--- config.mk ---
export PLATFORM = asap7
export DESIGN_NAME = rvsteel_bus_initiator
export DESIGN_NICKNAME = d
export VERILOG_FILES = /design/src/rtl/rvsteel_bus_initiator_pkg.sv /design/src/rtl/rvsteel_bus_initiator.sv
export SDC_FILE = /design/constraint.sdc
export NUM_CORES = 1
export LEC_CHECK = 0
export BUFFER_PORTS_ARGS = -buffer_cell BUFx2_ASAP7_75t_R
export CORE_ASPECT_RATIO = 1.4
export CORE_MARGIN = 1
export CORE_UTILIZATION = 54
export CORNER = TC
export CTS_BUF_LIST = BUFx16f_ASAP7_75t_R
export DETAILED_ROUTE_END_ITERATION = 8
export GPL_TIMING_DRIVEN = 0
export PLACE_DENSITY = 0.84
export SLEW_MARGIN = 30
export SYNTH_ARGS = -nofsm -noshare
export SYNTH_HDL_FRONTEND = slang
export SYNTH_SLANG_ARGS = --single-unit
--- constraint.sdc ---
# times in ps, capacitances in fF
create_clock -name clock -period 607 [get_ports clock]
set_input_delay 151.75 -clock clock [delete_from_list [all_inputs] [get_ports clock]]
set_output_delay 151.75 -clock clock [all_outputs]
set_load 0.5 [all_outputs]
--- src/rtl/rvsteel_bus_initiator_pkg.sv ---
// Shared RISC-V Steel IO bus constants used by the initiator, the peripherals and the interconnect.
package rvsteel_bus_initiator_pkg;

    localparam int BUS_DATA_WIDTH = 32;
    localparam int BUS_STRB_WIDTH = BUS_DATA_WIDTH / 8;

    typedef logic [BUS_DATA_WIDTH-1:0] bus_data_t;
    typedef logic [BUS_STRB_WIDTH-1:0] bus_strb_t;

endpackage

--- src/rtl/rvsteel_bus_initiator.sv ---
// Bus initiator: turns a valid/ready command stream into single IO bus transactions
// and returns read data or a timeout error on a valid/ready response stream.
module rvsteel_bus_initiator
    import rvsteel_bus_initiator_pkg::*;
#(
    parameter int ADDR_WIDTH     = 32,
    parameter int TIMEOUT_CYCLES = 16
) (
    input  logic                  clock,
    input  logic                  reset,
    input  logic                  cmd_valid,
    output logic                  cmd_ready,
    input  logic                  cmd_write,
    input  logic [ADDR_WIDTH-1:0] cmd_address,
    input  bus_data_t             cmd_wdata,
    input  bus_strb_t             cmd_strobe,
    output logic                  rsp_valid,
    input  logic                  rsp_ready,
    output bus_data_t             rsp_rdata,
    output logic                  rsp_error,
    output logic [ADDR_WIDTH-1:0] rw_address,
    input  bus_data_t             read_data,
    output logic                  read_request,
    input  logic                  read_response,
    output bus_data_t             write_data,
    output bus_strb_t             write_strobe,
    output logic                  write_request,
    input  logic                  write_response
);

    typedef enum logic [1:0] {
        IDLE = 2'd0,
        WAIT = 2'd1,
        RESP = 2'd2
    } state_t;

    // A zero timeout still needs a one-bit counter so the vector stays legal.
    localparam bit              TIMEOUT_EN  = (TIMEOUT_CYCLES != 0);
    localparam int              CNT_W       = TIMEOUT_EN ? $clog2(TIMEOUT_CYCLES + 1) : 1;
    localparam logic [CNT_W-1:0] TIMEOUT_LIM = CNT_W'(TIMEOUT_CYCLES);

    state_t                  state_q, state_d;
    logic [ADDR_WIDTH-1:0]   addr_q, addr_d;
    bus_data_t               wdata_q, wdata_d;
    bus_strb_t               strobe_q, strobe_d;
    logic                    is_write_q, is_write_d;
    logic                    rd_req_q, rd_req_d;
    logic                    wr_req_q, wr_req_d;
    logic                    rsp_valid_q, rsp_valid_d;
    logic                    rsp_error_q, rsp_error_d;
    bus_data_t               rsp_rdata_q, rsp_rdata_d;
    logic [CNT_W-1:0]        cnt_q, cnt_d;

    logic                    bus_rsp;
    logic [CNT_W-1:0]        cnt_inc;

    // Only the response type matching the outstanding command counts.
    assign bus_rsp = is_write_q ? write_response : read_response;
    assign cnt_inc = cnt_q + 1'b1;

    always_comb begin
        state_d     = state_q;
        addr_d      = addr_q;
        wdata_d     = wdata_q;
        strobe_d    = strobe_q;
        is_write_d  = is_write_q;
        rd_req_d    = 1'b0;
        wr_req_d    = 1'b0;
        rsp_valid_d = rsp_valid_q;
        rsp_error_d = rsp_error_q;
        rsp_rdata_d = rsp_rdata_q;
        cnt_d       = cnt_q;

        unique case (state_q)
            IDLE: begin
                if (cmd_valid) begin
                    addr_d     = cmd_address;
                    wdata_d    = cmd_wdata;
                    strobe_d   = cmd_strobe;
                    is_write_d = cmd_write;
                    rd_req_d   = ~cmd_write;
                    wr_req_d   = cmd_write;
                    cnt_d      = '0;
                    state_d    = WAIT;
                end
            end
            WAIT: begin
                // A response arriving on the timeout cycle takes priority over the error.
                if (bus_rsp) begin
                    rsp_valid_d = 1'b1;
                    rsp_error_d = 1'b0;
                    rsp_rdata_d = is_write_q ? '0 : read_data;
                    state_d     = RESP;
                end else if (TIMEOUT_EN && (cnt_inc == TIMEOUT_LIM)) begin
                    rsp_valid_d = 1'b1;
                    rsp_error_d = 1'b1;
                    rsp_rdata_d = '0;
                    state_d     = RESP;
                end else if (TIMEOUT_EN) begin
                    cnt_d = cnt_inc;
                end
            end
            RESP: begin
                if (rsp_ready) begin
                    rsp_valid_d = 1'b0;
                    state_d     = IDLE;
                end
            end
            default: begin
                state_d = IDLE;
            end
        endcase
    end

    always_ff @(posedge clock) begin
        if (reset) begin
            state_q     <= IDLE;
            addr_q      <= '0;
            wdata_q     <= '0;
            strobe_q    <= '0;
            is_write_q  <= 1'b0;
            rd_req_q    <= 1'b0;
            wr_req_q    <= 1'b0;
            rsp_valid_q <= 1'b0;
            rsp_error_q <= 1'b0;
            rsp_rdata_q <= '0;
            cnt_q       <= '0;
        end else begin
            state_q     <= state_d;
            addr_q      <= addr_d;
            wdata_q     <= wdata_d;
            strobe_q    <= strobe_d;
            is_write_q  <= is_write_d;
            rd_req_q    <= rd_req_d;
            wr_req_q    <= wr_req_d;
            rsp_valid_q <= rsp_valid_d;
            rsp_error_q <= rsp_error_d;
            rsp_rdata_q <= rsp_rdata_d;
            cnt_q       <= cnt_d;
        end
    end

    assign cmd_ready     = (state_q == IDLE);
    assign rsp_valid     = rsp_valid_q;
    assign rsp_error     = rsp_error_q;
    assign rsp_rdata     = rsp_rdata_q;
    assign rw_address    = addr_q;
    assign write_data    = wdata_q;
    assign write_strobe  = strobe_q;
    assign read_request  = rd_req_q;
    assign write_request = wr_req_q;

endmodule
--- asap7_excerpts/config.mk ---
# From asap7/config.mk (excerpt)
# A value set with ?= is a default, which the design's own settings replace.
export DONT_USE_CELLS          = *x1p*_ASAP7* *xp*_ASAP7*
export DONT_USE_CELLS          += SDF* ICG*
export IO_PLACER_H             ?= M4
export IO_PLACER_V             ?= M5
export PLACE_DENSITY ?= 0.60
export MIN_ROUTING_LAYER       ?= M2
export MIN_CLK_ROUTING_LAYER   ?= M4
export MAX_ROUTING_LAYER       ?= M7
--- asap7_excerpts/tech.lef ---
# From asap7/lef/asap7_tech_1x_201209.lef (excerpt)
LAYER M2
  TYPE ROUTING ;
  DIRECTION HORIZONTAL ;
  WIDTH 0.018 ;
  PITCH 0.045 0.036 ;
END M2
LAYER M3
  TYPE ROUTING ;
  DIRECTION VERTICAL ;
  PITCH 0.036 ;
  WIDTH 0.018 ;
END M3
LAYER M4
  TYPE ROUTING ;
  DIRECTION HORIZONTAL ;
  PITCH 0.048 ;
  WIDTH 0.024 ;
END M4
LAYER M5
  TYPE ROUTING ;
  DIRECTION VERTICAL ;
  PITCH 0.048 ;
  WIDTH 0.024 ;
END M5
LAYER M6
  TYPE ROUTING ;
  DIRECTION HORIZONTAL ;
  PITCH 0.064 ;
  WIDTH 0.032 ;
END M6
LAYER M7
  TYPE ROUTING ;
  DIRECTION VERTICAL ;
  PITCH 0.064 ;
  WIDTH 0.032 ;
  TYPE ROUTING ;
  DIRECTION VERTICAL ;
END M7
# From asap7/lef/asap7sc7p5t_28_R_1x_220121a.lef (excerpt)
SITE asap7sc7p5t
  CLASS CORE ;
  SIZE 0.054 BY 0.270 ;
END asap7sc7p5t
--- asap7_excerpts/setRC.tcl ---
# From asap7/setRC.tcl (excerpt)
# kohm/um and fF/um, for estimates until the routed wires are extracted.
set_layer_rc -layer M2 -resistance 4.62311E-02 -capacitance 1.84542E-01
set_layer_rc -layer M3 -resistance 3.63251E-02 -capacitance 1.53955E-01
set_layer_rc -layer M4 -resistance 2.03083E-02 -capacitance 1.89434E-01
set_layer_rc -layer M5 -resistance 1.93005E-02 -capacitance 1.71593E-01
set_layer_rc -layer M6 -resistance 1.18619E-02 -capacitance 1.76146E-01
set_layer_rc -layer M7 -resistance 1.25311E-02 -capacitance 1.47030E-01
set_wire_rc -signal -resistance 3.23151E-02 -capacitance 1.73323E-01
set_wire_rc -clock -resistance 5.13971E-02 -capacitance 1.44549E-01
--- asap7_excerpts/cells.lib ---
/* An excerpt, not the whole library; the values are those that the flow read. Cells: for some kinds
   of gate, the type with the most instances after synthesis of run 1. It also covers part of the
   worst setup path after synthesis of run 1. Delay tables are given for some arcs of that path, cut
   to the rows and columns near its slews and loads. Where several tables fit an arc's edges, the
   slowest sets its delay; tables that set no delay on this path are left out. Units and nominal
   conditions, the same in each file, are given once. Everything else is left out. */
/* asap7/lib/NLDM/asap7sc7p5t_INVBUF_RVT_TT_nldm_220122.lib.gz */
library (asap7sc7p5t_INVBUF_RVT_TT_nldm_211120) {
  delay_model : table_lookup;
  capacitive_load_unit (1,ff);
  leakage_power_unit : "1pW";
  time_unit : "1ps";
  voltage_unit : "1V";
  nom_temperature : 25;
  nom_voltage : 0.7;
  operating_conditions (PVT_0P7V_25C) {
    process : 1;
    temperature : 25;
    voltage : 0.7;
  }
  lu_table_template (delay_template_7x7_x1) {
    variable_1 : input_net_transition;
    variable_2 : total_output_net_capacitance;
  }
  cell (BUFx2_ASAP7_75t_R) {
    area : 0.0729;
    pin (Y) {
      direction : output;
      function : "A";
      timing () {
        related_pin : "A";
        timing_sense : positive_unate;
        timing_type : combinational;
        cell_rise (delay_template_7x7_x1) {
          index_1 ("10, 20, 40, 80");
          index_2 ("2.88, 5.76");
          values ( \
            "22.2233, 28.3809", \
            "25.515, 31.5351", \
            "31.04, 37.1229", \
            "38.488, 44.615" \
          );
        }
        cell_fall (delay_template_7x7_x1) {
          index_1 ("5, 10");
          index_2 ("2.88, 5.76");
          values ( \
            "21.5177, 26.7805", \
            "23.2247, 28.4881" \
          );
        }
      }
    }
    pin (A) {
      direction : input;
      capacitance : 0.534279;
    }
  }
  cell (INVx1_ASAP7_75t_R) {
    area : 0.04374;
    leakage_power () {
      value : 51.1588;
    }
    pin (Y) {
      direction : output;
      function : "!A";
      timing () {
        related_pin : "A";
        timing_sense : negative_unate;
        timing_type : combinational;
        cell_rise (delay_template_7x7_x1) {
          index_1 ("10, 20");
          index_2 ("2.88, 5.76, 11.52");
          values ( \
            "17.3129, 28.738, 51.4415", \
            "21.1646, 32.4575, 55.0418" \
          );
        }
      }
    }
    pin (A) {
      direction : input;
      capacitance : 0.619928;
    }
  }
}
/* asap7/lib/NLDM/asap7sc7p5t_OA_RVT_TT_nldm_211120.lib.gz */
library (asap7sc7p5t_OA_RVT_TT_nldm_211120) {
  lu_table_template (delay_template_7x7_x1) {
    variable_1 : input_net_transition;
    variable_2 : total_output_net_capacitance;
  }
  cell (OA211x2_ASAP7_75t_R) {
    area : 0.11664;
    leakage_power () {
      value : 158.446;
    }
    pin (Y) {
      direction : output;
      function : "(A1 * B * C) + (A2 * B * C)";
      timing () {
        related_pin : "C";
        timing_sense : positive_unate;
        timing_type : combinational;
        when : "(A1 * !A2 * B)";
        cell_rise (delay_template_7x7_x1) {
          index_1 ("20, 40");
          index_2 ("1.44, 2.88");
          values ( \
            "30.1584, 34.3029", \
            "33.4002, 37.5604" \
          );
        }
      }
    }
    pin (A1) {
      direction : input;
      capacitance : 0.488092;
    }
    pin (A2) {
      direction : input;
      capacitance : 0.516908;
    }
    pin (B) {
      direction : input;
      capacitance : 0.393812;
    }
    pin (C) {
      direction : input;
      capacitance : 0.404454;
    }
  }
}
/* asap7/lib/NLDM/asap7sc7p5t_SEQ_RVT_TT_nldm_220123.lib */
library (asap7sc7p5t_SEQ_RVT_TT_nldm_220123) {
  cell (DFFHQNx1_ASAP7_75t_R) {
    area : 0.2916;
    leakage_power () {
      value : 229.737;
    }
    pin (QN) {
      direction : output;
      function : "IQN";
    }
    pin (CLK) {
      direction : input;
      capacitance : 0.474736;
    }
    pin (D) {
      direction : input;
      capacitance : 0.558822;
    }
    ff (IQN,IQNN) {
      clocked_on : "CLK";
      next_state : "!D";
    }
  }
}
/* asap7/lib/NLDM/asap7sc7p5t_SIMPLE_RVT_TT_nldm_211120.lib.gz */
library (asap7sc7p5t_SIMPLE_RVT_TT_nldm_211120) {
  cell (OR2x2_ASAP7_75t_R) {
    area : 0.08748;
    leakage_power () {
      value : 150.186;
    }
    pin (Y) {
      direction : output;
      function : "(A) + (B)";
    }
    pin (A) {
      direction : input;
      capacitance : 0.506717;
    }
    pin (B) {
      direction : input;
      capacitance : 0.520764;
    }
  }
}
Cells and area after synthesis of run 1, for the excerpt's cell types
{ "synth_cell_usage": {"columns": ["cell_type", "count", "total_area_um2"], "rows": [
  ["INVx1", 116, 5.074],
  ["DFFHQNx1", 112, 32.659],
  ["OA211x2", 71, 8.281],
  ["OR2x2", 70, 6.124],
  ["BUFx2", 38, 2.770],
  ["types not in the excerpt (18)", 137, 13.866],
  ["all cells", 544, 68.774]
]} }

Worst setup path after synthesis of run 1, arc by arc
No wires, ideal clock.
{ "synth_launch": {"kind": "input port to flip-flop", "port_arrival_ps": 151.8} }
{ "synth_path_arcs": {"columns": ["cell_type", "pins", "edge_in_out", "input_slew_ps", "fanout", "output_load_fF", "arc_delay_ps"], "rows": [
  ["BUFx2", "A to Y", "fall to fall", 0.0, 6, 3.79, 21.5],
  ["INVx1", "A to Y", "fall to rise", 17.3, 8, 4.27, 25.6],
  ["BUFx2", "A to Y", "rise to rise", 40.4, 10, 5.44, 36.5],
  ["BUFx2", "A to Y", "rise to rise", 28.1, 10, 4.04, 30.2],
  ["OA211x2", "C to Y", "rise to rise", 22.0, 1, 0.56, 27.9]
]} }
{ "synth_path_end": {"arrival_ps": 293.5, "t_required_ps": 586.8, "path_slack_ps": 293.4} }

==> results.toml, run 1 <==
[global_routing]
grt_start_max_net_pins = 19
grt_pass1_vias = 5687
grt_pass1_wl_um = 2530
track_usage_pct = 11.1
globalRoute.totalOverflow = 0

[layout]
area_delta_synth_final_pct = 32.4
diodes = 0
drive_above_1_share_pct = 57.5
nFillCells = 689
layout.nets = 872

[floorplan]
initial_utilization_pct = 54.7
ioPinCount = 212
fp.dieArea_um2 = 177
fp.dieW_um = 11.5
die_y_um = 15.4
core-area_um2 = 126
fp-row-count = 49

[detailed_routing]
via_per_inst = 6.32
vias = 5487
drt_first_pass_iters = 4
routedWlPerCell_um = 1.85
postRouteAntennaNets = 0
drc = 0
drt-initial-drc-count = 99
wl_um = 1610

[synthesis]
yosysMostFrequentCell = "INVx1"
synth_top_area_share_pct = 47.5
syn_inst = 544
synth_top_area_cell = "DFFHQNx1"
ys_seq_elements = 112
synth_ff_type = "DFFHQNx1"
syn_area_per_cell_um2 = 0.126
synth_cell_types = 23
async_flop_share_pct = 0
synth_nets = 651
yosysSeqAreaShare_pct = 47.5
synth_commonest_cells = "116 x INVx1, 112 x DFFHQNx1, 71 x OA211x2, 70 x OR2x2, 38 x BUFx2"
syn-cell-area_um2 = 68.8
yosysWarningCount = 1
yosys-top-cells-area = "DFFHQNx1 47%, OA211x2 12%, OR2x2 8.9%"

[critical_path]
cp.required_ps = 455
crit_path_start_kind = "register"
worstSetupPathType = "register to output port"
worst_ep_arrival_time_ps = 171
critical_path.max_fanout = 7
end_kind = "output port"

[timing]
hold_viol = 0
slew_headroom_pct = 79.0
setup_viol = 0
fin_crit_ps = 323
tightest_slew_ps = 67.3
rsz0062_at_grt = "false"
finalCritPeriodShare_pct = 53.2
max_freq_mhz = 3100
slew_violations = 0
clock_skew_ps = 3.62
finalSetupTns_ps = 0
whs_ps = 58.8

[cts]
cts_resized = 0
clock_tree.root_cell = "BUFx16f"
cts.sinks = 112
cts_max_level = 3
clk_latency_ps = 48
clockBufferDepth = 2
holdBufCountCts = 0
postCtsSetupBuffers = 0
numCtsBuffers = 9
clkSlewWorstSetupHoldPaths_ps = 13
cts_tree = "built"

[placement]
hpwlAfterDp_um = 1280
portBuffers = 210
gp_congestion = 0.569

[pwr]
ir_drop_mv = 2.48
p_leak_uw = 0.0844
power_density_mw_per_mm2 = 6280

[hold_path]
hp-class = "register to register"

[status]
outcome = "finished clean"

[job]
maxCapViolCount = 0
==> cells by family (layout without fill, tap and decap cells) <==
family | Yosys count | count (layout) | synth area share, %
flops | 112 | 112 | 47.5
buf+inv | 158 | 384 | 12.4
compound gates | 115 | 115 | 19.1
simple gates | 159 | 159 | 20.9
==> state kept, by name, summed over array words and instances (netlist names) <==
register and cells:
is_write_q 1, write_data 32, rsp_error 1, cnt_q 5
rsp_valid 1, write_request 1, rw_address 32, write_strobe 4
read_request 1, state_q 2, rsp_rdata 32
==> final cells by class <==
cell class / instances / area [um2] / share of cell area, %
Inverter: 116 / 5.07 / 5.57
Buffer: 42 / 3.47 / 3.81
Multi-Input combinational cell: 274 / 27.6 / 30.3
Tap cell: 98 / 2.86 / 3.14
Clock inverter: 5 / 0.598 / 0.656
Clock buffer: 11 / 3.53 / 3.87
Sequential cell: 112 / 32.7 / 35.9
Timing Repair Buffer: 210 / 15.3 / 16.8
==> path summary, 6_finish.rpt <==
path | cells after the start | startpoint | slack [ps] | end
max | 2 | state_q[1] | 284 | cmd_ready
min | 1 | rsp_error | 59 | rsp_error
max reg2reg | 6 | cnt_q[0] | 330 | rsp_rdata[4]
min reg2reg | 1 | rsp_error | 59 | rsp_error
==> per-stage QoR <==
stage / total power, uW / utilization (%) / worst slack [ps] / area [um2] / std cells
2_1_floorplan: 326 / - / 293 / 68.8 / 544
3_3_place_gp: 362 / 69.1 / 261 / 86.9 / 852
3_5_place_dp: 364 / 69.1 / 260 / 86.9 / 852
4_1_cts: 574 / 72.4 / 282 / 91.1 / 868
5_1_grt: 585 / 72.4 / 279 / 91.1 / 868
6_report: 572 / 72.4 / 284 / 91.1 / 868
==> power by group <==
group / switching (uW) / internal, uW
registers: 6.45 / 243
clock network: 85.7 / 128
logic: 45.8 / 63.4
==> worst max-delay path, cell delays in order, from the launching register on <==
cell and delay [ps]:
DFFHQNx1 68, AND2x2 34, BUFx2 20
==> cell usage in the layout, fill, tap and decap left out, types with 2 or more instances in the layout <==
cell type / count
AND2x2: 5
AND3x1: 7
AND4x1: 33
AO21x1: 5
AO21x2: 28
AO221x1: 2
AO32x1: 2
AOI21x1: 3
BUFx16f: 11
BUFx2: 248
BUFx6f: 3
DFFHQNx1: 112
INVx1: 117
NAND2x1: 2
NOR2x1: 36
OA211x2: 71
OR2x2: 70
OR3x1: 5
==> metal layers <==
metal	up-vias	share of wire [%]	routed length (um)	track usage, %
M1	2198	-	-	-
M2	2778	32	517	20.1
M3	364	48	769	22.7
M4	145	9.8	157	4.55
M5	2	10	164	7.24
M6	0	0	0	0
M7	-	0	0	0
Note: power is estimated with default switching activity, not from simulation.
==> inputs of run 2 (changes only) <==
--- a/config.mk
+++ b/config.mk
@@ -5,15 +5,16 @@
 export SDC_FILE = /design/constraint.sdc
 export NUM_CORES = 1
 export LEC_CHECK = 0
+export ABC_AREA = 1
 export BUFFER_PORTS_ARGS = -buffer_cell BUFx2_ASAP7_75t_R
 export CORE_ASPECT_RATIO = 1.4
 export CORE_MARGIN = 1
-export CORE_UTILIZATION = 54
+export CORE_UTILIZATION = 49
 export CORNER = TC
 export CTS_BUF_LIST = BUFx16f_ASAP7_75t_R
 export DETAILED_ROUTE_END_ITERATION = 8
 export GPL_TIMING_DRIVEN = 0
-export PLACE_DENSITY = 0.84
+export PLACE_DENSITY = 0.78
 export SLEW_MARGIN = 30
 export SYNTH_ARGS = -nofsm -noshare
 export SYNTH_HDL_FRONTEND = slang
==> constraint.sdc (replaced) <==
# times in ps, capacitances in fF
create_clock -name clock -period 330 [get_ports clock]
set_input_delay 82.5 -clock clock [delete_from_list [all_inputs] [get_ports clock]]
set_output_delay 82.5 -clock clock [all_outputs]
set_load 0.5 [all_outputs]
==> run 2 against run 1 <==
Against the previous run:
- clock skew increased by 2.3 ps
- setup slack got worse by 230 ps
- sequential cell count unchanged
- combinational power increased by 38%
- total power increased by 76%
- utilization decreased by 5.0 points
- clock-buffer cell count unchanged
- non-clock buffer count decreased by 14
- clock power increased by 88%
- synthesized area decreased by 5.4%
==> results.toml, run 2 <==
[status]
outcome = "finished clean"

[global_routing]
grt_start_max_net_pins = 20
grt_pass1_wl_um = 2260
track_usage_pct = 9.39
globalRoute.totalOverflow = 0
grt_pass1_vias = 4804

[critical_path]
critPathMaxStageDelay_ps = 76
rr_worst_depth = 8
cp.required_ps = 371
crit_chain = "NOR2x2 > NAND2x2 > OAI21x1 > NAND2x2 > INVx3 > BUFx6f > OAI21x1 > NOR2x1"
worstSetupPathType = "register to register"
crit_path_start_kind = "register"
timing.rr.start = "cnt_q[0]"
r2r-end = "rsp_rdata[10]"
critical_path.max_fanout = 10
worst_ep_arrival_time_ps = 317
critPathLaunch = "cnt_q[0]"
end_kind = "register"
cp_slowest_cell = "DFFHQNx1"
r2r_setup_slack_ps = 55

[detailed_routing]
via_per_inst = 5.94
drc = 0
postRouteAntennaNets = 0
drt_first_pass_iters = 4
vias = 4781
routedWlPerCell_um = 1.74
drt-initial-drc-count = 81
wl_um = 1400

[hold_path]
whs_path_depth = 2
hp-class = "input pin to register"
whs_endpoint = "rw_address[13]"
min_from = "cmd_address[13]"

[layout]
finalNonFillerCells = 805
layout.nets = 807
mostFrequentLayoutCell = "BUFx2"
diodes = 0
nFillCells = 699
drive_above_1_share_pct = 38.3
final_cell_area_um2 = 87.9
area_delta_synth_final_pct = 35.1
layout_common_cells = "232 x BUFx2, 117 x INVx1, 112 x DFFHQNx1"

[synthesis]
synth_top_area_share_pct = 50.2
synth_cell_types = 21
syn-cell-area_um2 = 65.1
synth_nets = 586
yosysWarningCount = 1
async_flop_share_pct = 0
yosysSeqAreaShare_pct = 50.2
synth_commonest_cells = "116 x INVx1, 112 x DFFHQNx1, 68 x AO22x1, 45 x NOR2x1, 39 x AOI21x1"
synth_top_area_cell = "DFFHQNx1"
ys_seq_elements = 112
yosysMostFrequentCell = "INVx1"
syn_area_per_cell_um2 = 0.136
syn_inst = 479
yosys-top-cells-area = "DFFHQNx1 50%, AO22x1 14%, INVx1 7.8%"
synth_ff_type = "DFFHQNx1"

[floorplan]
initial_utilization_pct = 49.9
fp.dieW_um = 11.7
ioPinCount = 212
core-area_um2 = 130
die_y_um = 15.6
fp-row-count = 50
fp.dieArea_um2 = 184

[placement]
placedCellCount = 789
place_area_um2 = 83.3
portBuffers = 210
hpwlAfterDp_um = 1130
gp_congestion = 0.581

[timing]
finalCritPeriodShare_pct = 83.4
finalSetupTns_ps = 0
hold_viol = 0
fin_crit_ps = 275
tightest_slew_ps = 70.3
slew_headroom_pct = 78.0
setup_viol = 0
rsz0062_at_grt = "false"
clock_skew_ps = 5.92
max_freq_mhz = 3630
slew_violations = 0

[cts]
numCtsBuffers = 9
clock_tree.root_cell = "BUFx16f"
clkSlewWorstSetupHoldPaths_ps = 16
holdBufCountCts = 0
cts_max_level = 3
postCtsSetupBuffers = 0
clk_latency_ps = 49
cts.sinks = 112
clockBufferDepth = 2
cts_resized = 0
cts_tree = "built"

[pwr]
p_leak_uw = 0.0766
power_density_mw_per_mm2 = 11400
ir_drop_mv = 4.30

[job]
maxCapViolCount = 0
-- run 2: changes by cell type in the layout (fill, tap and decap cells not counted), moves of 28 or more --
cell | previous run | this run
AND4x1 | 33 | 0
AO21x2 | 28 | 0
AO22x1 | 0 | 68
AOI21x1 | 3 | 39
OA211x2 | 71 | 0
OAI21x1 | 0 | 36
OR2x2 | 70 | 0
-- run 2: power by group --
part           total, uW  internal [uW]  switching [uW]
logic                150           72.1            77.5
registers            455            445            9.36
clock network        401            238             163
total               1010            755             250
-- run 2: per-layer routing --
| metal | wire length (um) | vias up | GRT usage [%] | share of wire (%) |
|---|---|---|---|---|
| M5 | 90 | 0 | 3.72 | 6.4 |
| M7 | 0 | - | 0 | 0 |
| M3 | 599 | 309 | 17.3 | 43 |
| M6 | 0 | 0 | 0 | 0 |
| M2 | 492 | 2416 | 20.0 | 35 |
| M1 | - | 1962 | - | - |
| M4 | 217 | 94 | 5.40 | 16 |
-- run 2: worst max-delay path: cells and delay by family (launching register included) --
kind	cells	cell delay, ps
and+or+nand+nor	4	95
DFF	1	76
buffers and inverters	2	56
AOI/OAI and AO/OA	2	38
-- run 2: worst max path at each step --
stage / end / slack [ps] / cells past startpoint
4_1_cts: rsp_rdata[13] / 55 / 8
3_3_place_gp: rsp_rdata[19] / 36 / 9
6_report: rsp_rdata[10] / 55 / 8
2_1_floorplan: rsp_rdata[10] / 63 / 6
3_5_place_dp: rsp_rdata[13] / 36 / 9
5_1_grt: rsp_rdata[10] / 41 / 8
-- run 2: cells by family (layout without fill, tap and decap cells) --
group	count (synthesis)	count (layout)	synth area share [%]
AO/OA/AOI/OAI	152	152	28.5
buffers and inverters	146	372	11.5
AND/OR/NAND/NOR	68	68	9.52
flip-flops	112	112	50.2
XOR/XNOR	1	1	0.246
-- run 2: layout make-up --
type / instances / area [um2] / area share, %
clock buffers: 11 / 3.53 / 4.01
inverters: 118 / 5.21 / 5.92
plain buffers: 28 / 2.30 / 2.62
well taps: 100 / 2.92 / 3.32
flip-flops and latches: 112 / 32.7 / 37.1
multi-input cells: 221 / 24.9 / 28.3
repair buffers: 210 / 15.3 / 17.4
clock inverters: 5 / 1.11 / 1.26
-- run 2: stage by stage --
step           worst slack (ps)  util, %  total power (uW)  hold WS (ps)
2_1_floorplan              63.3        -               553          65.0
3_3_place_gp               36.4     63.8               615          65.7
3_5_place_dp               36.3     63.8               617          65.4
4_1_cts                    55.0     67.4              1010          52.9
5_1_grt                    40.8     67.4              1030          50.7
6_report                   54.9     67.4              1010          52.6
==> inputs of run 3 (changes only) <==
--- a/config.mk
+++ b/config.mk
@@ -9,12 +9,12 @@
 export BUFFER_PORTS_ARGS = -buffer_cell BUFx2_ASAP7_75t_R
 export CORE_ASPECT_RATIO = 1.4
 export CORE_MARGIN = 1
-export CORE_UTILIZATION = 49
+export CORE_UTILIZATION = 45
 export CORNER = TC
 export CTS_BUF_LIST = BUFx16f_ASAP7_75t_R
 export DETAILED_ROUTE_END_ITERATION = 8
 export GPL_TIMING_DRIVEN = 0
-export PLACE_DENSITY = 0.78
+export PLACE_DENSITY = 0.75
 export SLEW_MARGIN = 30
 export SYNTH_ARGS = -nofsm -noshare
 export SYNTH_HDL_FRONTEND = slang
==> constraint.sdc (replaced) <==
# times in ps, capacitances in fF
create_clock -name clock -period 230 [get_ports clock]
set_input_delay 57.5 -clock clock [delete_from_list [all_inputs] [get_ports clock]]
set_output_delay 57.5 -clock clock [all_outputs]
set_load 0.5 [all_outputs]
==> run 3 against run 2 <==
Against the previous run:
- clock skew fell by 2.3 ps
- utilization fell by 3.7 points
- maximum frequency rose by 16%
- clock-buffer cell count fell by 1
- routed wire length rose by 4.7%
- via count rose by 0.63%
- the run now ends with negative setup slack unresolved
==> results.toml, run 3 (synthesized netlist as in run 2, its figures left out) <==
[critical_path]
worst_ep_arrival_time_ps = 273
critical_path_buf_inv_count = 2
cp.required_ps = 266
end_kind = "register"
critPathMaxStageDelay_ps = 65
crit_cells = 8
timing.rr.start = "is_write_q"
crit_path_start_kind = "register"
crit_family = "simple AND/OR/NAND/NOR gates"
crit_chain = "AND2x4 > NOR2x2 > OAI21x1 > NAND2x2 > BUFx6f > BUFx12f > AOI21x1 > NOR2x1"
rr_worst_depth = 8
critical_path.max_fanout = 10
r2r-end = "rsp_rdata[16]"
r2r_setup_slack_ps = -7
cp_slowest_cell = "DFFHQNx1"
worstSetupPathType = "register to register"

[placement]
place_area_um2 = 83.6
portBuffers = 210
hpwlAfterDp_um = 1170
gp_congestion = 0.563
placedCellCount = 793

[timing]
whs_ps = 25.8
rsz0062_at_grt = "true"
max_freq_mhz = 4220
tightest_slew_ps = 69.9
finalCritPeriodShare_pct = 103
clock_skew_ps = 3.57
setup_ws_ps = -6.97
fin_crit_ps = 237
finalSetupTns_ps = -148
slew_violations = 0
hold_viol = 0
setup_viol = 30
slew_headroom_pct = 78.2

[floorplan]
initial_utilization_pct = 45.9
ioPinCount = 212
die_y_um = 16.2
fp.dieArea_um2 = 197
core-area_um2 = 142
fp.dieW_um = 12.2
fp-row-count = 52

[hold_path]
hp-class = "input pin to register"
whs_path_depth = 2
whs_endpoint = "write_data[10]"
min_from = "cmd_wdata[10]"

[layout]
diodes = 0
layout.nets = 825
area_delta_synth_final_pct = 38.8
final_cell_area_um2 = 90.3
mostFrequentLayoutCell = "BUFx2"
layout_common_cells = "230 x BUFx2, 116 x INVx1, 111 x DFFHQNx1"
drive_above_1_share_pct = 40.8
finalNonFillerCells = 827

[pwr]
finalPower_uw = 1430
ir_drop_mv = 7.26
p_leak_uw = 0.0822
power_density_mw_per_mm2 = 15900

[detailed_routing]
vias = 4811
drt-initial-drc-count = 36
route.m3.wl_um = 644
m4RoutedLength_um = 191
wl_um = 1470
via_per_inst = 5.82
wl_m2_um = 541
postRouteAntennaNets = 0
drc = 0
drt_first_pass_iters = 4
routedWlPerCell_um = 1.77

[global_routing]
grt_pass1_wl_um = 2350
grt_pass1_vias = 4936
grt_start_max_net_pins = 20
track_usage_pct = 9.11
globalRoute.totalOverflow = 0

[cts]
numCtsBuffers = 9
clockBufferDepth = 2
clk_latency_ps = 48
holdBufCountCts = 0
cts.sinks = 112
cts_max_level = 3
cts_tree = "built"
clock_tree.root_cell = "BUFx16f"
clkSlewWorstSetupHoldPaths_ps = 19

[status]
violations = "negative setup slack"
outcome = "complete, but fails checks"

[job]
maxCapViolCount = 0
-- run 3: cell count changes in the layout (fill, tap and decap cells not counted), sizes merged --
cell | before | now
INV | 120 | 123
BUF | 249 | 266
CKINVDC | 3 | 1
-- run 3: stage by stage --
| stage | utilization (%) | setup slack (ps) |
|---|---|---|
| after global placement | 59.0 | -41.6 |
| after detailed placement | 59.0 | -45.5 |
| after global routing | 63.7 | -17.1 |
| final | 63.7 | -6.97 |
| after floorplan | - | -21.6 |
| after CTS | 63.2 | -7.20 |
-- run 3: cell type report --
type / count / area (um2)
buffer: 26 / 2.86
clock buffer: 10 / 3.21
clock inverter: 6 / 0.787
fill: 750 / 51.5
inverter: 118 / 5.23
multi-input combinational: 221 / 25.2
sequential: 112 / 32.7
tap: 104 / 3.03
timing repair buffer: 230 / 17.3
-- run 3: report_power, final --
group	leakage, uW	internal [uW]	switching (uW)	total (uW)
Sequential	0.0251	639	12.7	652
Combinational	0.0513	118	118	236
Clock	0.00582	314	231	545
Total	0.0822	1070	362	1430
-- run 3: how the worst max path moves through the flow --
stage,endpoint,startpoint,slack (ps)
after global placement,rsp_rdata[11],cnt_q[0],-42
after detailed placement,rsp_rdata[5],cnt_q[0],-45
final,rsp_rdata[16],is_write_q,-7
after CTS,rsp_rdata[24],is_write_q,-7
after global routing,rsp_rdata[23],is_write_q,-17
after floorplan,rsp_rdata[10],cnt_q[0],-22
-- run 3: worst register-to-register path, delay by kind of cell (launching register included) --
family | cells | stage delay, ps
buf+inv | 2 | 49
flops | 1 | 65
compound gates | 2 | 31
simple gates | 4 | 79
-- run 3: routing by layer --
layer	up-vias	part of all wire, %	GRT usage (%)
M6	0	0	0
M2	2428	37	19.1
M4	89	13	4.98
M7	-	0	0
M5	0	6.1	3.71
M1	1998	-	-
M3	296	44	17.2
-- run 3: repair_timing --
item,4_1_cts,5_1_grt
setup buffers,12,7
gates cloned,1,0
endpoints found under the setup margin,53,59
pin swaps,6,12
hold endpoints to repair,0,0
gates resized for setup,13,1
